**config.mk**
```make
export PLATFORM = asap7
export DESIGN_NAME = bcd_digit_scanner
export DESIGN_NICKNAME = d
export VERILOG_FILES = /design/src/rtl/bcd_digit_scanner.sv
export SDC_FILE = /design/constraint.sdc
export NUM_CORES = 1
export LEC_CHECK = 0
export BUFFER_PORTS_ARGS = -buffer_cell BUFx3_ASAP7_75t_R
export CAP_MARGIN = 20
export CORE_UTILIZATION = 35
export CORNER = WC
export CTS_CLUSTER_SIZE = 8
export DETAILED_ROUTE_END_ITERATION = 12
export PLACE_DENSITY = 0.66
export SLEW_MARGIN = 10
export SYNTH_ARGS = -nofsm -noshare
export SYNTH_HDL_FRONTEND = slang
export SYNTH_SLANG_ARGS = --single-unit
```
**constraint.sdc**
```tcl
# times in ps, capacitances in fF
create_clock -name CLK -period 1160 [get_ports CLK]
set_input_delay 116 -clock CLK [delete_from_list [all_inputs] [get_ports CLK]]
set_output_delay 116 -clock CLK [all_outputs]
set_load 2 [all_outputs]
```
**src/rtl/bcd_digit_scanner.sv**
```systemverilog
// Time-multiplexed four-digit BCD display scanner with per-slot anode dead time,
// frame-coherent digit snapshots, leading-zero blanking and invalid-digit suppression.
module bcd_digit_scanner #(
   parameter int PRESCALE = 1000,
   parameter int BLANK    = 8
) (
   input  logic       CLK,
   input  logic       RST,
   input  logic       EN,
   input  logic       LZB,
   input  logic [3:0] D0,
   input  logic [3:0] D1,
   input  logic [3:0] D2,
   input  logic [3:0] D3,
   output logic       W,
   output logic       X,
   output logic       Y,
   output logic       Z,
   output logic [3:0] AN,
   output logic [1:0] DIG,
   output logic       FRAME
);

   localparam int CW = (PRESCALE > 2) ? $clog2(PRESCALE) : 1;
   localparam logic [CW-1:0] CNT_LAST   = CW'(PRESCALE - 1);
   localparam logic [CW-1:0] BLANK_LAST = CW'(BLANK - 1);

   typedef enum logic [1:0] {
      ST_IDLE  = 2'd0,
      ST_BLANK = 2'd1,
      ST_DRIVE = 2'd2
   } state_t;

   state_t        state;
   logic [CW-1:0] cnt;
   logic [1:0]    dig;
   logic [3:0]    snap [4];
   logic          lzb_s;
   logic          frame_r;
   logic          take_snap;
   logic          hz1, hz2, hz3;
   logic [3:0]    supp;
   logic [3:0]    cur;

   // A snapshot is taken on every entry into BLANK whose digit will be 0:
   // either resuming from IDLE on digit 0 or wrapping from digit 3.
   assign take_snap = EN && (((state == ST_IDLE) && (dig == 2'd0)) ||
                             ((state == ST_DRIVE) && (cnt == CNT_LAST) && (dig == 2'd3)));

   always_ff @(posedge CLK) begin
      if (RST) begin
         state   <= ST_IDLE;
         cnt     <= '0;
         dig     <= 2'd0;
         snap[0] <= 4'd0;
         snap[1] <= 4'd0;
         snap[2] <= 4'd0;
         snap[3] <= 4'd0;
         lzb_s   <= 1'b0;
         frame_r <= 1'b0;
      end else begin
         frame_r <= take_snap;
         if (take_snap) begin
            snap[0] <= D0;
            snap[1] <= D1;
            snap[2] <= D2;
            snap[3] <= D3;
            lzb_s   <= LZB;
         end
         case (state)
            ST_IDLE: begin
               if (EN) begin
                  state <= ST_BLANK;
                  cnt   <= '0;
               end
            end
            ST_BLANK: begin
               if (!EN) begin
                  state <= ST_IDLE;
               end else begin
                  cnt <= cnt + 1'b1;
                  if (cnt == BLANK_LAST) state <= ST_DRIVE;
               end
            end
            ST_DRIVE: begin
               if (!EN) begin
                  state <= ST_IDLE;
               end else if (cnt == CNT_LAST) begin
                  cnt   <= '0;
                  dig   <= dig + 2'd1;
                  state <= ST_BLANK;
               end else begin
                  cnt <= cnt + 1'b1;
               end
            end
            default: state <= ST_IDLE;
         endcase
      end
   end

   // hzN: snapshot digits N..3 are all zero, i.e. digit N is a leading zero.
   assign hz3 = (snap[3] == 4'd0);
   assign hz2 = hz3 && (snap[2] == 4'd0);
   assign hz1 = hz2 && (snap[1] == 4'd0);

   assign supp[0] = (snap[0] > 4'd9);
   assign supp[1] = (snap[1] > 4'd9) || (lzb_s && hz1);
   assign supp[2] = (snap[2] > 4'd9) || (lzb_s && hz2);
   assign supp[3] = (snap[3] > 4'd9) || (lzb_s && hz3);

   assign cur          = snap[dig];
   assign {W, X, Y, Z} = cur;
   assign DIG          = dig;
   assign FRAME        = frame_r;
   assign AN           = ((state == ST_DRIVE) && !supp[dig]) ? ~(4'b0001 << dig) : 4'b1111;

endmodule
```
**asap7_excerpts/config.mk**
```make
# From asap7/config.mk (excerpt)
# A value set with ?= is a default, which the design's own settings replace.
export DONT_USE_CELLS          = *x1p*_ASAP7* *xp*_ASAP7*
export DONT_USE_CELLS          += SDF* ICG*
export IO_PLACER_H             ?= M4
export IO_PLACER_V             ?= M5
export PLACE_DENSITY ?= 0.60
export MIN_ROUTING_LAYER       ?= M2
export MIN_CLK_ROUTING_LAYER   ?= M4
export MAX_ROUTING_LAYER       ?= M7
```
**asap7_excerpts/tech.lef**
```lef
# From asap7/lef/asap7_tech_1x_201209.lef (excerpt)
LAYER M1
  TYPE ROUTING ;
  DIRECTION VERTICAL ;
  PITCH 0.036 ;
  WIDTH 0.018 ;
END M1
LAYER M2
  TYPE ROUTING ;
  DIRECTION HORIZONTAL ;
  WIDTH 0.018 ;
  PITCH 0.045 0.036 ;
END M2
LAYER M3
  TYPE ROUTING ;
  DIRECTION VERTICAL ;
  PITCH 0.036 ;
  WIDTH 0.018 ;
END M3
LAYER M4
  TYPE ROUTING ;
  DIRECTION HORIZONTAL ;
  PITCH 0.048 ;
  WIDTH 0.024 ;
END M4
LAYER M5
  TYPE ROUTING ;
  DIRECTION VERTICAL ;
  PITCH 0.048 ;
  WIDTH 0.024 ;
END M5
LAYER M6
  TYPE ROUTING ;
  DIRECTION HORIZONTAL ;
  PITCH 0.064 ;
  WIDTH 0.032 ;
END M6
LAYER M7
  TYPE ROUTING ;
  DIRECTION VERTICAL ;
  PITCH 0.064 ;
  WIDTH 0.032 ;
  TYPE ROUTING ;
  DIRECTION VERTICAL ;
END M7
# From asap7/lef/asap7sc7p5t_28_R_1x_220121a.lef (excerpt)
SITE asap7sc7p5t
  CLASS CORE ;
  SIZE 0.054 BY 0.270 ;
END asap7sc7p5t
```
**asap7_excerpts/setRC.tcl**
```tcl
# From asap7/setRC.tcl (excerpt)
# kohm/um and fF/um, for estimates until the routed wires are extracted.
set_layer_rc -layer M2 -resistance 4.62311E-02 -capacitance 1.84542E-01
set_layer_rc -layer M3 -resistance 3.63251E-02 -capacitance 1.53955E-01
set_layer_rc -layer M4 -resistance 2.03083E-02 -capacitance 1.89434E-01
set_layer_rc -layer M5 -resistance 1.93005E-02 -capacitance 1.71593E-01
set_layer_rc -layer M6 -resistance 1.18619E-02 -capacitance 1.76146E-01
set_layer_rc -layer M7 -resistance 1.25311E-02 -capacitance 1.47030E-01
set_wire_rc -signal -resistance 3.23151E-02 -capacitance 1.73323E-01
set_wire_rc -clock -resistance 5.13971E-02 -capacitance 1.44549E-01
```
**asap7_excerpts/cells.lib**
```liberty
/* Excerpt of the cell library that the flow read, with its values unchanged. Cells: for some kinds
   of gate, the type with the most instances after synthesis (run 1). Some cells of the worst setup
   path after synthesis (run 1) are included. Some of that path's arcs have their delay table, with
   only the index points near the path's slews and loads. Of an arc's conditions, only those that
   set its delay on the path are kept. Units and nominal conditions, the same in each file, are
   given once. Everything else is left out. */
/* asap7/lib/NLDM/asap7sc7p5t_AO_RVT_SS_nldm_211120.lib.gz */
library (asap7sc7p5t_AO_RVT_SS_nldm_211120) {
  delay_model : table_lookup;
  capacitive_load_unit (1,ff);
  leakage_power_unit : "1pW";
  time_unit : "1ps";
  voltage_unit : "1V";
  nom_temperature : 100;
  nom_voltage : 0.63;
  operating_conditions (PVT_0P63V_100C) {
    process : 1;
    temperature : 100;
    voltage : 0.63;
  }
  lu_table_template (delay_template_7x7_x1) {
    variable_1 : input_net_transition;
    variable_2 : total_output_net_capacitance;
  }
  cell (AO21x1_ASAP7_75t_R) {
    area : 0.08748;
    leakage_power () {
      value : 1595.57;
    }
    pin (Y) {
      direction : output;
      function : "(A1 * A2) + (B)";
      timing () {
        related_pin : "B";
        timing_sense : positive_unate;
        timing_type : combinational;
        when : "(!A1 * A2)";
        cell_rise (delay_template_7x7_x1) {
          index_1 ("10, 20");
          index_2 ("0.72, 1.44");
          values ( \
            "21.4816, 26.4092", \
            "25.0036, 29.9268" \
          );
        }
      }
    }
    pin (A1) {
      direction : input;
      capacitance : 0.514506;
    }
    pin (A2) {
      direction : input;
      capacitance : 0.528252;
    }
    pin (B) {
      direction : input;
      capacitance : 0.529141;
    }
  }
}
/* asap7/lib/NLDM/asap7sc7p5t_INVBUF_RVT_SS_nldm_220122.lib.gz */
library (asap7sc7p5t_INVBUF_RVT_SS_nldm_211120) {
  lu_table_template (delay_template_7x7_x1) {
    variable_1 : input_net_transition;
    variable_2 : total_output_net_capacitance;
  }
  cell (BUFx3_ASAP7_75t_R) {
    area : 0.08748;
    pin (Y) {
      direction : output;
      function : "A";
      timing () {
        related_pin : "A";
        timing_sense : positive_unate;
        timing_type : combinational;
        cell_rise (delay_template_7x7_x1) {
          index_1 ("5, 10");
          index_2 ("1.44, 2.88, 5.76");
          values ( \
            "21.6123, 25.3873, 32.0785", \
            "23.3848, 27.1437, 33.8478" \
          );
        }
      }
    }
    pin (A) {
      direction : input;
      capacitance : 0.587707;
    }
  }
  cell (INVx1_ASAP7_75t_R) {
    area : 0.04374;
    leakage_power () {
      value : 707.158;
    }
    pin (Y) {
      direction : output;
      function : "!A";
    }
    pin (A) {
      direction : input;
      capacitance : 0.578766;
    }
  }
}
/* asap7/lib/NLDM/asap7sc7p5t_OA_RVT_SS_nldm_211120.lib.gz */
library (asap7sc7p5t_OA_RVT_SS_nldm_211120) {
  lu_table_template (delay_template_7x7_x1) {
    variable_1 : input_net_transition;
    variable_2 : total_output_net_capacitance;
  }
  cell (OA211x2_ASAP7_75t_R) {
    area : 0.11664;
    pin (Y) {
      direction : output;
      function : "(A1 * B * C) + (A2 * B * C)";
      timing () {
        related_pin : "B";
        timing_sense : positive_unate;
        timing_type : combinational;
        when : "(A1 * !A2 * C)";
        cell_rise (delay_template_7x7_x1) {
          index_1 ("10, 20");
          index_2 ("1.44, 2.88");
          values ( \
            "40.259, 46.7814", \
            "42.9015, 49.4173" \
          );
        }
      }
    }
    pin (A1) {
      direction : input;
      capacitance : 0.452518;
    }
    pin (A2) {
      direction : input;
      capacitance : 0.481403;
    }
    pin (B) {
      direction : input;
      capacitance : 0.364942;
    }
    pin (C) {
      direction : input;
      capacitance : 0.375156;
    }
  }
}
/* asap7/lib/NLDM/asap7sc7p5t_SEQ_RVT_SS_nldm_220123.lib */
library (asap7sc7p5t_SEQ_RVT_SS_nldm_220123) {
  cell (DFFHQNx1_ASAP7_75t_R) {
    area : 0.2916;
    leakage_power () {
      value : 3148.24;
    }
    pin (QN) {
      direction : output;
      function : "IQN";
    }
    pin (CLK) {
      direction : input;
      capacitance : 0.446638;
    }
    pin (D) {
      direction : input;
      capacitance : 0.524726;
    }
    ff (IQN,IQNN) {
      clocked_on : "CLK";
      next_state : "!D";
    }
  }
}
/* asap7/lib/NLDM/asap7sc7p5t_SIMPLE_RVT_SS_nldm_211120.lib.gz */
library (asap7sc7p5t_SIMPLE_RVT_SS_nldm_211120) {
  lu_table_template (delay_template_7x7_x1) {
    variable_1 : input_net_transition;
    variable_2 : total_output_net_capacitance;
  }
  cell (AND5x2_ASAP7_75t_R) {
    area : 0.2916;
    pin (Y) {
      direction : output;
      function : "(A * B * C * D * E)";
      timing () {
        related_pin : "D";
        timing_sense : positive_unate;
        timing_type : combinational;
        cell_rise (delay_template_7x7_x1) {
          index_1 ("10, 20, 40");
          index_2 ("5.76, 11.52");
          values ( \
            "74.4404, 95.133", \
            "77.0721, 97.7209", \
            "81.3742, 102.07" \
          );
        }
      }
    }
    pin (A) {
      direction : input;
      capacitance : 0.930814;
    }
    pin (B) {
      direction : input;
      capacitance : 0.885103;
    }
    pin (C) {
      direction : input;
      capacitance : 0.912315;
    }
    pin (D) {
      direction : input;
      capacitance : 0.881985;
    }
    pin (E) {
      direction : input;
      capacitance : 0.86807;
    }
  }
}
```
### Cells and area after synthesis (run 1), for the excerpt's cell types

Cells by type:

| cell | count | area of all instances (um^2) |
|---|---|---|
| DFFHQNx1 | 34 | 9.914 |
| AO21x1 | 29 | 2.537 |
| INVx1 | 25 | 1.094 |
| OA211x2 | 24 | 2.799 |
| BUFx3 | 4 | 0.350 |
| AND5x2 | 2 | 0.583 |
| types not in the excerpt (24) | 134 | 13.545 |
| all cells | 252 | 30.822 |

### Slew, load and delay along the worst setup path after synthesis (run 1)

Ideal clock, no wire load.

| start of the path | value |
|---|---|
| path kind | input port to flip-flop |
| arrival at the input port | 116.0 ps |

Arcs:

| cell | pins | edge in and out | input slew (ps) | fanout | load (fF) | cell delay (ps) | arrival at the output (ps) |
|---|---|---|---|---|---|---|---|
| BUFx3 | A to Y | rise to rise | 0.0 | 8 | 5.69 | 30.1 | 146.1 |
| AND5x2 | D to Y | rise to rise | 33.0 | 9 | 4.98 | 77.1 | 223.2 |
| BUFx2 | A to Y | rise to rise | 50.6 | 10 | 4.87 | 51.5 | 274.7 |
| OR2x2 | B to Y | rise to rise | 40.8 | 1 | 0.53 | 34.7 | 309.3 |
| AO21x1 | B to Y | rise to rise | 11.7 | 1 | 0.36 | 19.7 | 329.0 |
| OA211x2 | B to Y | rise to rise | 13.5 | 1 | 0.51 | 37.0 | 365.9 |
| BUFx2 | A to Y | rise to rise | 17.7 | 1 | 0.52 | 25.7 | 391.7 |

| end of the path | value |
|---|---|
| data arrival time | 391.7 ps |
| required time | 1132.4 ps |
| path slack | 740.8 ps |

==> results of run 1 <==
cells in the mapped netlist (8+ instances only):
cell,instances,share of area
AO21x1,29,0.082
INVx1,25,0.035
OR4x1,9,0.030
AND3x1,8,0.023
BUFx2,22,0.052
DFFHQNx1,34,0.32
BUFx6f,11,0.052
NOR2x1,8,0.023
AND2x2,8,0.023
NAND2x1,10,0.028
OR2x2,19,0.054
OA211x2,24,0.091
area by class of cell:
cell class | count | area [µm²]
fillers | 427 | 53.3
multi-input cells | 154 | 16.1
flip-flops and latches | 34 | 9.91
repair buffers | 30 | 2.62
well taps | 68 | 1.98
inverters | 27 | 1.21
clock buffers | 5 | 0.365
clock inverters | 3 | 0.248
path summary, 6_finish.rpt:
path,slack (ps),to,cells past startpoint,from
max,601,AN[2],4,state[0]$_SDFFE_PP0P_
min,48,FRAME$_SDFF_PP0_,2,RST
max reg2reg,673,snap[3][0]$_SDFFCE_PN0P_,4,cnt[8]$_SDFFE_PP0P_
min reg2reg,113,cnt[5]$_SDFFE_PP0P_,2,cnt[5]$_SDFFE_PP0P_
stage by stage:
step	worst slack, ps	area, µm²
6_report	601	32.5
5_1_grt	589	32.5
4_1_cts	603	32.5
3_5_place_dp	680	31.9
3_3_place_gp	689	31.9
2_1_floorplan	741	30.8
logic make-up after synthesis:
kind of cell,count (synthesis)
simple gates,84
buf+inv,64
flops,34
compound gates,66
xor+xnor,4
power groups by stage:
stage	sequential, mW	combinational [mW]	clock (mW)
after floorplan	0.0306	0.0103	0
after global placement	0.0310	0.00991	0
after detailed placement	0.0310	0.00996	0
after CTS	0.0299	0.00999	0.0152
after global routing	0.0300	0.0105	0.0161
final	0.0299	0.00994	0.0152
metal layers:
layer  GRT usage  share of wire
M7             0              0
M6             0              0
M3         0.106           0.47
M2         0.122           0.40
M5        0.0159          0.036
M4        0.0192          0.089
worst register-to-register path: stages (launching register included):
cell and delay (ps):
DFFHQNx1 110, OR5x1 109, NOR3x2 77, AOI21x1 106
OA211x2 83
registers in the layout (all words and copies together), names as in the netlist, named ones only:
signal	cells
FRAME	1
snap	16
state	2
DIG	2
cnt	10
lzb_s	1
==> results.yml, run 1 <==
sta:
  slew_viol_final: 0
  max-slew-margin-rel: 0.346
  hold_viol: 0
  timing.final.crit_share: 0.481
  worst_slew_pin_slew_ps: 209
  hold_ws_ps: 47.9
  setup_viol: 0
  clock_skew_ps: 9.62
  finalSetupTns_ps: 0
  rsz0062_at_grt: "no"
  min_period_ps: 559
  clock.fmax_ghz: 1.79
global_route:
  grt_pass1_wl_um: 878
  grtUsageTotal: 0.0542
  grt_pass1_vias: 1912
  grt_overflow_total: 0
  grt_max_degree: 25
pwr:
  clkPwrFrac: 0.276
  seqPwrFrac: 0.543
  p_total_uw: 55.0
  peakVddDrop_mv: 0.512
  p_per_area_nw_per_um2: 1690
  switching_share: 0.283
  p_switching_uw: 15.6
  combPwrFrac: 0.181
  p_leak_nw: 387
  p_int_uw: 39.1
drt:
  m4_length_um: 50
  drc: 0
  wl_per_cell_um: 1.75
  drt-m2-wl_um: 226
  first_pass_iters: 3
  post_drt_via_cell_ratio: 6.35
  final_antenna_net_count: 0
  drt_iter0_drc: 43
  wl_m3_um: 264
  routed_wl_um: 561
  num_vias: 2037
cells_and_area:
  final_cells: 321
  mostFrequentLayoutCells: "DFFHQNx1, BUFx3, AO21x1"
  area_growth_pct: 5.39
  n_antenna_cell: 0
  drive_gt1_frac: 0.415
  fin_nets: 272
  final_common_cell: "DFFHQNx1"
  fin_util: 0.379
logic_synthesis:
  synthSimpleGateAreaFrac: 0.277
  syn_area_per_cell_um2: 0.122
  ys.warnings.count: 1
  synth_xor_area_frac: 0.0208
  synth_nets: 272
  ys_seq_area_frac: 0.322
  synth_seq_cells: 34
  synthCells: 252
  syn_area_um2: 30.8
  synthAdderAreaFrac: 0
  synth_comb_area_leader: "simple AND/OR/NAND/NOR gates"
  async_reset_ff_frac: 0
  synth_compound_area_frac: 0.226
  synth_flop_cell: "DFFHQNx1"
  synth_cell_types: 30
cts:
  cts_buffer_depth: 2
  cts_setup_buffers: 0
  clk_pin_slew_ps: 61
  cts_buffers: 5
  clk_latency_ps: 80
  cts_tree: "done"
  cts.sinks: 34
  cts-root-buf: "BUFx2"
  cts_resized: 0
  htreeDepth: 2
  cts_hold_buffers: 0
setup_path:
  slowest_stage: "DFFHQNx1"
  critPathMaxStageDelay_ps: 136
  critPathTopFamily: "simple AND/OR/NAND/NOR gates"
  critPathLaunchType: "register"
  cp_data_arrival_time_ps: 443
  cp_num_buf_inv: 2
  crit_fanout: 8
  worstPathCellList: "INVx1, OR3x1, OR5x1, BUFx3"
  worst-setup-path-type: "register to output pin"
  crit_required_ps: 1044
  cp-end-kind: "output pin"
floorplan:
  coreArea_um2: 85.8
  rows: 34
  initial_utilization: 0.359
  die_area_um2: 130
  top_level_ports: 31
  die_w_um: 11.4
  die_h_um: 11.4
status:
  status: "finished, final reports clean"
place:
  place_congestion: 0.541
  hpwl_um: 410
  place_inst: 313
  port_buffers: 30
run:
  maxCapViolCount: 0
hold_path:
  min_path_type: "input port to register"
Note: power is estimated with default switching activity, not from simulation.
==> inputs of run 2 (changes only) <==
--- a/config.mk
+++ b/config.mk
@@ -11,7 +11,7 @@
 export CORNER = WC
 export CTS_CLUSTER_SIZE = 8
 export DETAILED_ROUTE_END_ITERATION = 12
-export PLACE_DENSITY = 0.66
+export PLACE_DENSITY = 0.68
 export SLEW_MARGIN = 10
 export SYNTH_ARGS = -nofsm -noshare
 export SYNTH_HDL_FRONTEND = slang
==> constraint.sdc (replaced) <==
# times in ps, capacitances in fF
create_clock -name CLK -period 450 [get_ports CLK]
set_input_delay 45 -clock CLK [delete_from_list [all_inputs] [get_ports CLK]]
set_output_delay 45 -clock CLK [all_outputs]
set_load 2 [all_outputs]
==> results.yml, run 2 (synthesis results as in run 1) <==
setup_path:
  critPathTopFamily: "simple AND/OR/NAND/NOR gates"
  critPathMaxStageDelay_ps: 95
  cp_data_arrival_time_ps: 406
  rr_worst_depth: 4
  timing.rr.end: "snap[0][2]$_SDFFCE_PN0P_"
  critPathLaunchType: "register"
  cp_num_buf_inv: 1
  r2r_slack_ps: 25
  slowest_stage: "DFFHQNx1"
  worst-setup-path-type: "register to output pin"
  worstPathCellList: "NAND2x1, AOI211x1, OR3x1, OR5x1, BUFx3"
  crit_fanout: 4
  timing.rr.start: "cnt[6]$_SDFFE_PP0P_"
  crit_cells: 5
  cp-end-kind: "output pin"
  crit_required_ps: 405
hold_path:
  min_path_type: "input port to register"
  whs_endpoint: "FRAME$_SDFF_PP0_"
  whs_path_depth: 4
  min_from: "RST"
cells_and_area:
  multi_input_area_um2: 16.1
  area_growth_pct: 13.7
  mostFrequentLayoutCells: "BUFx2, BUFx3, DFFHQNx1"
  seq_area_um2: 9.94
  n_antenna_cell: 0
  fin_area_um2: 35.0
  largest_register: "snap"
  top_regs: "snap: 16 flops, cnt: 10 flops"
  nFillCells: 479
  final_common_cell: "BUFx2"
  fin_nets: 306
  drive_gt1_frac: 0.491
  largest_reg_flops: 16
run:
  maxCapViolCount: 0
pwr:
  p_per_area_nw_per_um2: 4080
  p_total_uw: 143
  p_leak_nw: 432
  peakVddDrop_mv: 1.16
global_route:
  grt_overflow_total: 0
  grt_max_degree: 19
  grtUsageTotal: 0.0571
  grt_pass1_vias: 2149
  grt_pass1_wl_um: 925
floorplan:
  initial_utilization: 0.359
  coreArea_um2: 85.8
  die_w_um: 11.4
  die_h_um: 11.4
  rows: 34
  top_level_ports: 31
  die_area_um2: 130
cts:
  clk_latency_ps: 79
  htreeDepth: 2
  cts.sinks: 34
  cts-root-buf: "BUFx2"
  clk_pin_slew_ps: 56
  cts_buffers: 5
  cts_tree: "done"
  cts_buffer_depth: 2
sta:
  clock_skew_ps: 8.34
  rsz0062_at_grt: "yes"
  timing.final.crit_share: 1.00
  slew_viol_final: 0
  setup_viol: 1
  clock.fmax_ghz: 2.22
  max-slew-margin-rel: 0.432
  fin_ws_ps: -0.813
  hold_viol: 0
  worst_slew_pin_slew_ps: 182
  min_period_ps: 451
status:
  status: "finished with violations"
  violations: "negative setup slack"
place:
  port_buffers: 30
  placed_area_um2: 32.6
  place_congestion: 0.535
  hpwl_um: 437
drt:
  final_antenna_net_count: 0
  drt_iter0_drc: 58
  routed_wl_um: 578
  post_drt_via_cell_ratio: 6.25
  first_pass_iters: 2
  drc: 0
  wl_per_cell_um: 1.63
  num_vias: 2217
## run 2: power by group
part,internal (mW),switching [mW]
registers,0.0736,0.00272
logic,0.0174,0.0107
clock network,0.0117,0.0264
## run 2: worst min-delay path: stages
cell and delay [ps]:
BUFx2 19, BUFx3 27, BUFx2 28, NOR2x1 13
## run 2: cell type report
class	instances	share of cell area
clock buffer	5	0.0104
sequential	34	0.284
multi-input combinational	154	0.461
clock inverter	3	0.00707
tap	68	0.0566
inverter	27	0.0345
timing repair buffer	64	0.147
## run 2: worst max path at each step
stage,startpoint,end,slack (ps)
floorplan,cnt[8]$_SDFFE_PP0P_,snap[1][3]$_SDFFCE_PN0P_,53
global placement,DIG[1]$_SDFFE_PP0P_,snap[1][1]$_SDFFCE_PN0P_,37
detailed placement,cnt[6]$_SDFFE_PP0P_,snap[2][0]$_SDFFCE_PN0P_,27
CTS,DIG[1]$_SDFFE_PP0P_,AN[2],-5
global route,DIG[0]$_SDFFE_PP0P_,AN[2],-19
finish,DIG[0]$_SDFFE_PP0P_,AN[2],-0.8
## run 2: metrics by stage
stage | worst slack, ps | instances | TNS (ps) | util | hold slack [ps]
2_1_floorplan | 53.1 | 252 | 0 | - | 40.0
3_3_place_gp | 37.1 | 322 | 0 | 0.380 | 75.3
3_5_place_dp | 27.0 | 322 | 0 | 0.380 | 75.4
4_1_cts | -5.16 | 343 | -5.16 | 0.398 | 0.0515
5_1_grt | -18.7 | 355 | -33.3 | 0.409 | 20.0
6_report | -0.813 | 355 | -0.813 | 0.409 | 23.5
## run 2: what timing repair did
action | 4_1_cts | 5_1_grt
hold buffers | 7 | 12
setup endpoints to repair | 8 | 4
gates cloned | 0 | 0
setup buffers | 6 | 0
resized for setup | 2 | 0
endpoints found under the hold margin | 6 | 12
pin swaps | 2 | 4
## run 2: per-layer routing
metal,GRT usage,share of wire,routed length [µm]
M2,0.121,0.40,229
M3,0.119,0.51,294
M4,0.0185,0.067,39
M5,0.0179,0.026,15
M6,0,0,0
M7,0,0,0
==> inputs of run 3 (changes only) <==
--- a/config.mk
+++ b/config.mk
@@ -11,7 +11,7 @@
 export CORNER = WC
 export CTS_CLUSTER_SIZE = 8
 export DETAILED_ROUTE_END_ITERATION = 12
-export PLACE_DENSITY = 0.68
+export PLACE_DENSITY = 0.65
 export SLEW_MARGIN = 10
 export SYNTH_ARGS = -nofsm -noshare
 export SYNTH_HDL_FRONTEND = slang
==> results.yml, run 3 (synthesis results as in run 1) <==
cts:
  clk_pin_slew_ps: 54
  htreeDepth: 2
  clk_latency_ps: 80
  cts_buffer_depth: 2
  cts.sinks: 34
  cts_tree: "done"
  cts_buffers: 5
  cts-root-buf: "BUFx2"
sta:
  rsz0062_at_grt: "yes"
  timing.final.crit_share: 0.985
  max-slew-margin-rel: 0.396
  setup_viol: 0
  hold_viol: 0
  slew_viol_final: 0
  clock.fmax_ghz: 2.26
  clock_skew_ps: 8.72
  worst_slew_pin_slew_ps: 193
  min_period_ps: 443
setup_path:
  timing.rr.end: "snap[3][0]$_SDFFCE_PN0P_"
  crit_fanout: 4
  slowest_stage: "DFFHQNx1"
  cp_data_arrival_time_ps: 398
  worst-setup-path-type: "register to output pin"
  worstPathCellList: "NAND2x1, AOI211x1, OR3x1, OR5x1, BUFx3"
  cp-end-kind: "output pin"
  critPathLaunchType: "register"
  rr_worst_depth: 4
  timing.rr.start: "cnt[6]$_SDFFE_PP0P_"
  critPathMaxStageDelay_ps: 96
  crit_required_ps: 405
  r2r_slack_ps: 24
floorplan:
  initial_utilization: 0.359
  coreArea_um2: 85.8
  top_level_ports: 31
  die_w_um: 11.4
  die_h_um: 11.4
  rows: 34
  die_area_um2: 130
pwr:
  switching_share: 0.281
  peakVddDrop_mv: 1.26
  p_leak_nw: 428
  clkPwrFrac: 0.268
  p_switching_uw: 40.4
  p_total_uw: 144
  combPwrFrac: 0.201
  seqPwrFrac: 0.531
  p_per_area_nw_per_um2: 4120
  p_int_uw: 103
cells_and_area:
  area_growth_pct: 13.3
  n_antenna_cell: 0
  largest_reg_flops: 16
  fin_util: 0.407
  final_cells: 354
  top_regs: "snap: 16 flops, cnt: 10 flops"
  largest_register: "snap"
  fin_nets: 305
  mostFrequentLayoutCells: "BUFx2, DFFHQNx1, BUFx3"
  final_common_cell: "BUFx2"
  nFillCells: 467
  drive_gt1_frac: 0.486
drt:
  num_vias: 2175
  drt_iter0_drc: 52
  first_pass_iters: 3
  routed_wl_um: 585
  post_drt_via_cell_ratio: 6.14
  drc: 0
  drt-m2-wl_um: 227
  final_antenna_net_count: 0
  wl_m3_um: 297
  wl_per_cell_um: 1.65
  m4_length_um: 45
global_route:
  grt_pass1_vias: 2074
  m4_usage: 0.0169
  grt.m2_usage: 0.131
  top_usage_layer: "M2"
  grt_max_degree: 19
  grt_pass1_wl_um: 954
  grt_use_m3: 0.120
  grt_overflow_total: 0
  grtUsageTotal: 0.0584
place:
  place_inst: 322
  port_buffers: 30
  place_congestion: 0.530
  hpwl_um: 429
hold_path:
  min_path_type: "input port to register"
  whs_path_depth: 3
  whs_endpoint: "FRAME$_SDFF_PP0_"
  min_from: "RST"
status:
  status: "finished, final reports clean"
run:
  maxCapViolCount: 0
run 3: what timing repair did:
action / 4_1_cts / 5_1_grt
setup endpoints to repair: 8 / 2
setup buffers: 5 / 1
hold buffers: 1 / 17
pin swaps: 0 / 4
endpoints found under the hold margin: 1 / 17
resized for setup: 1 / 0
cloned: 0 / 0
run 3: worst max-delay path, delay by kind of cell, from the launching register on:
family                 cells  cell delay [ps]
and+or+nand+nor            3              168
buffers and inverters      1               35
AOI/OAI and AO/OA          1               21
DFF                        1               96
run 3: power groups by stage:
stage          Sequential, mW  Clock [mW]  Combinational [mW]
2_1_floorplan          0.0787           0              0.0260
3_3_place_gp           0.0797           0              0.0256
3_5_place_dp           0.0796           0              0.0257
4_1_cts                0.0764      0.0389              0.0268
5_1_grt                0.0767      0.0411              0.0304
6_report               0.0764      0.0385              0.0289
run 3: metal layers:
layer	share of wire	vias to the layer above
M7	0	-
M6	0	0
M5	0.026	0
M4	0.077	21
M3	0.51	87
M2	0.39	1146
M1	-	921
run 3: layout make-up:
cell class | count | area [µm²] | share of cell area
Timing Repair Buffer | 63 | 5.06 | 0.145
Inverter | 27 | 1.21 | 0.0346
Clock inverter | 3 | 0.248 | 0.00710
Clock buffer | 5 | 0.365 | 0.0104
Multi-Input combinational cell | 154 | 16.1 | 0.462
Sequential cell | 34 | 9.93 | 0.284
Tap cell | 68 | 1.98 | 0.0568
run 3: worst max-delay path by stage:
stage / slack (ps) / startpoint / to / cells past startpoint
2_1_floorplan: 53 / cnt[8]$_SDFFE_PP0P_ / snap[1][3]$_SDFFCE_PN0P_ / 6
3_3_place_gp: 39 / DIG[1]$_SDFFE_PP0P_ / snap[1][1]$_SDFFCE_PN0P_ / 3
3_5_place_dp: 27 / cnt[6]$_SDFFE_PP0P_ / snap[1][0]$_SDFFCE_PN0P_ / 4
4_1_cts: 4 / DIG[0]$_SDFFE_PP0P_ / AN[2] / 5
5_1_grt: -9 / DIG[1]$_SDFFE_PP0P_ / AN[2] / 5
6_report: 7 / DIG[0]$_SDFFE_PP0P_ / AN[2] / 5
run 3: per-stage QoR:
step | TNS (ps) | hold WS [ps] | worst slack [ps] | instance area [µm²]
global route | -10.5 | 1.07 | -9.04 | 34.9
global placement | 0 | 75.7 | 39.4 | 32.6
CTS | 0 | 0.263 | 4.10 | 33.6
floorplan | 0 | 40.0 | 53.1 | 30.8
detailed placement | 0 | 74.9 | 27.3 | 32.6
finish | 0 | 3.96 | 6.82 | 34.9
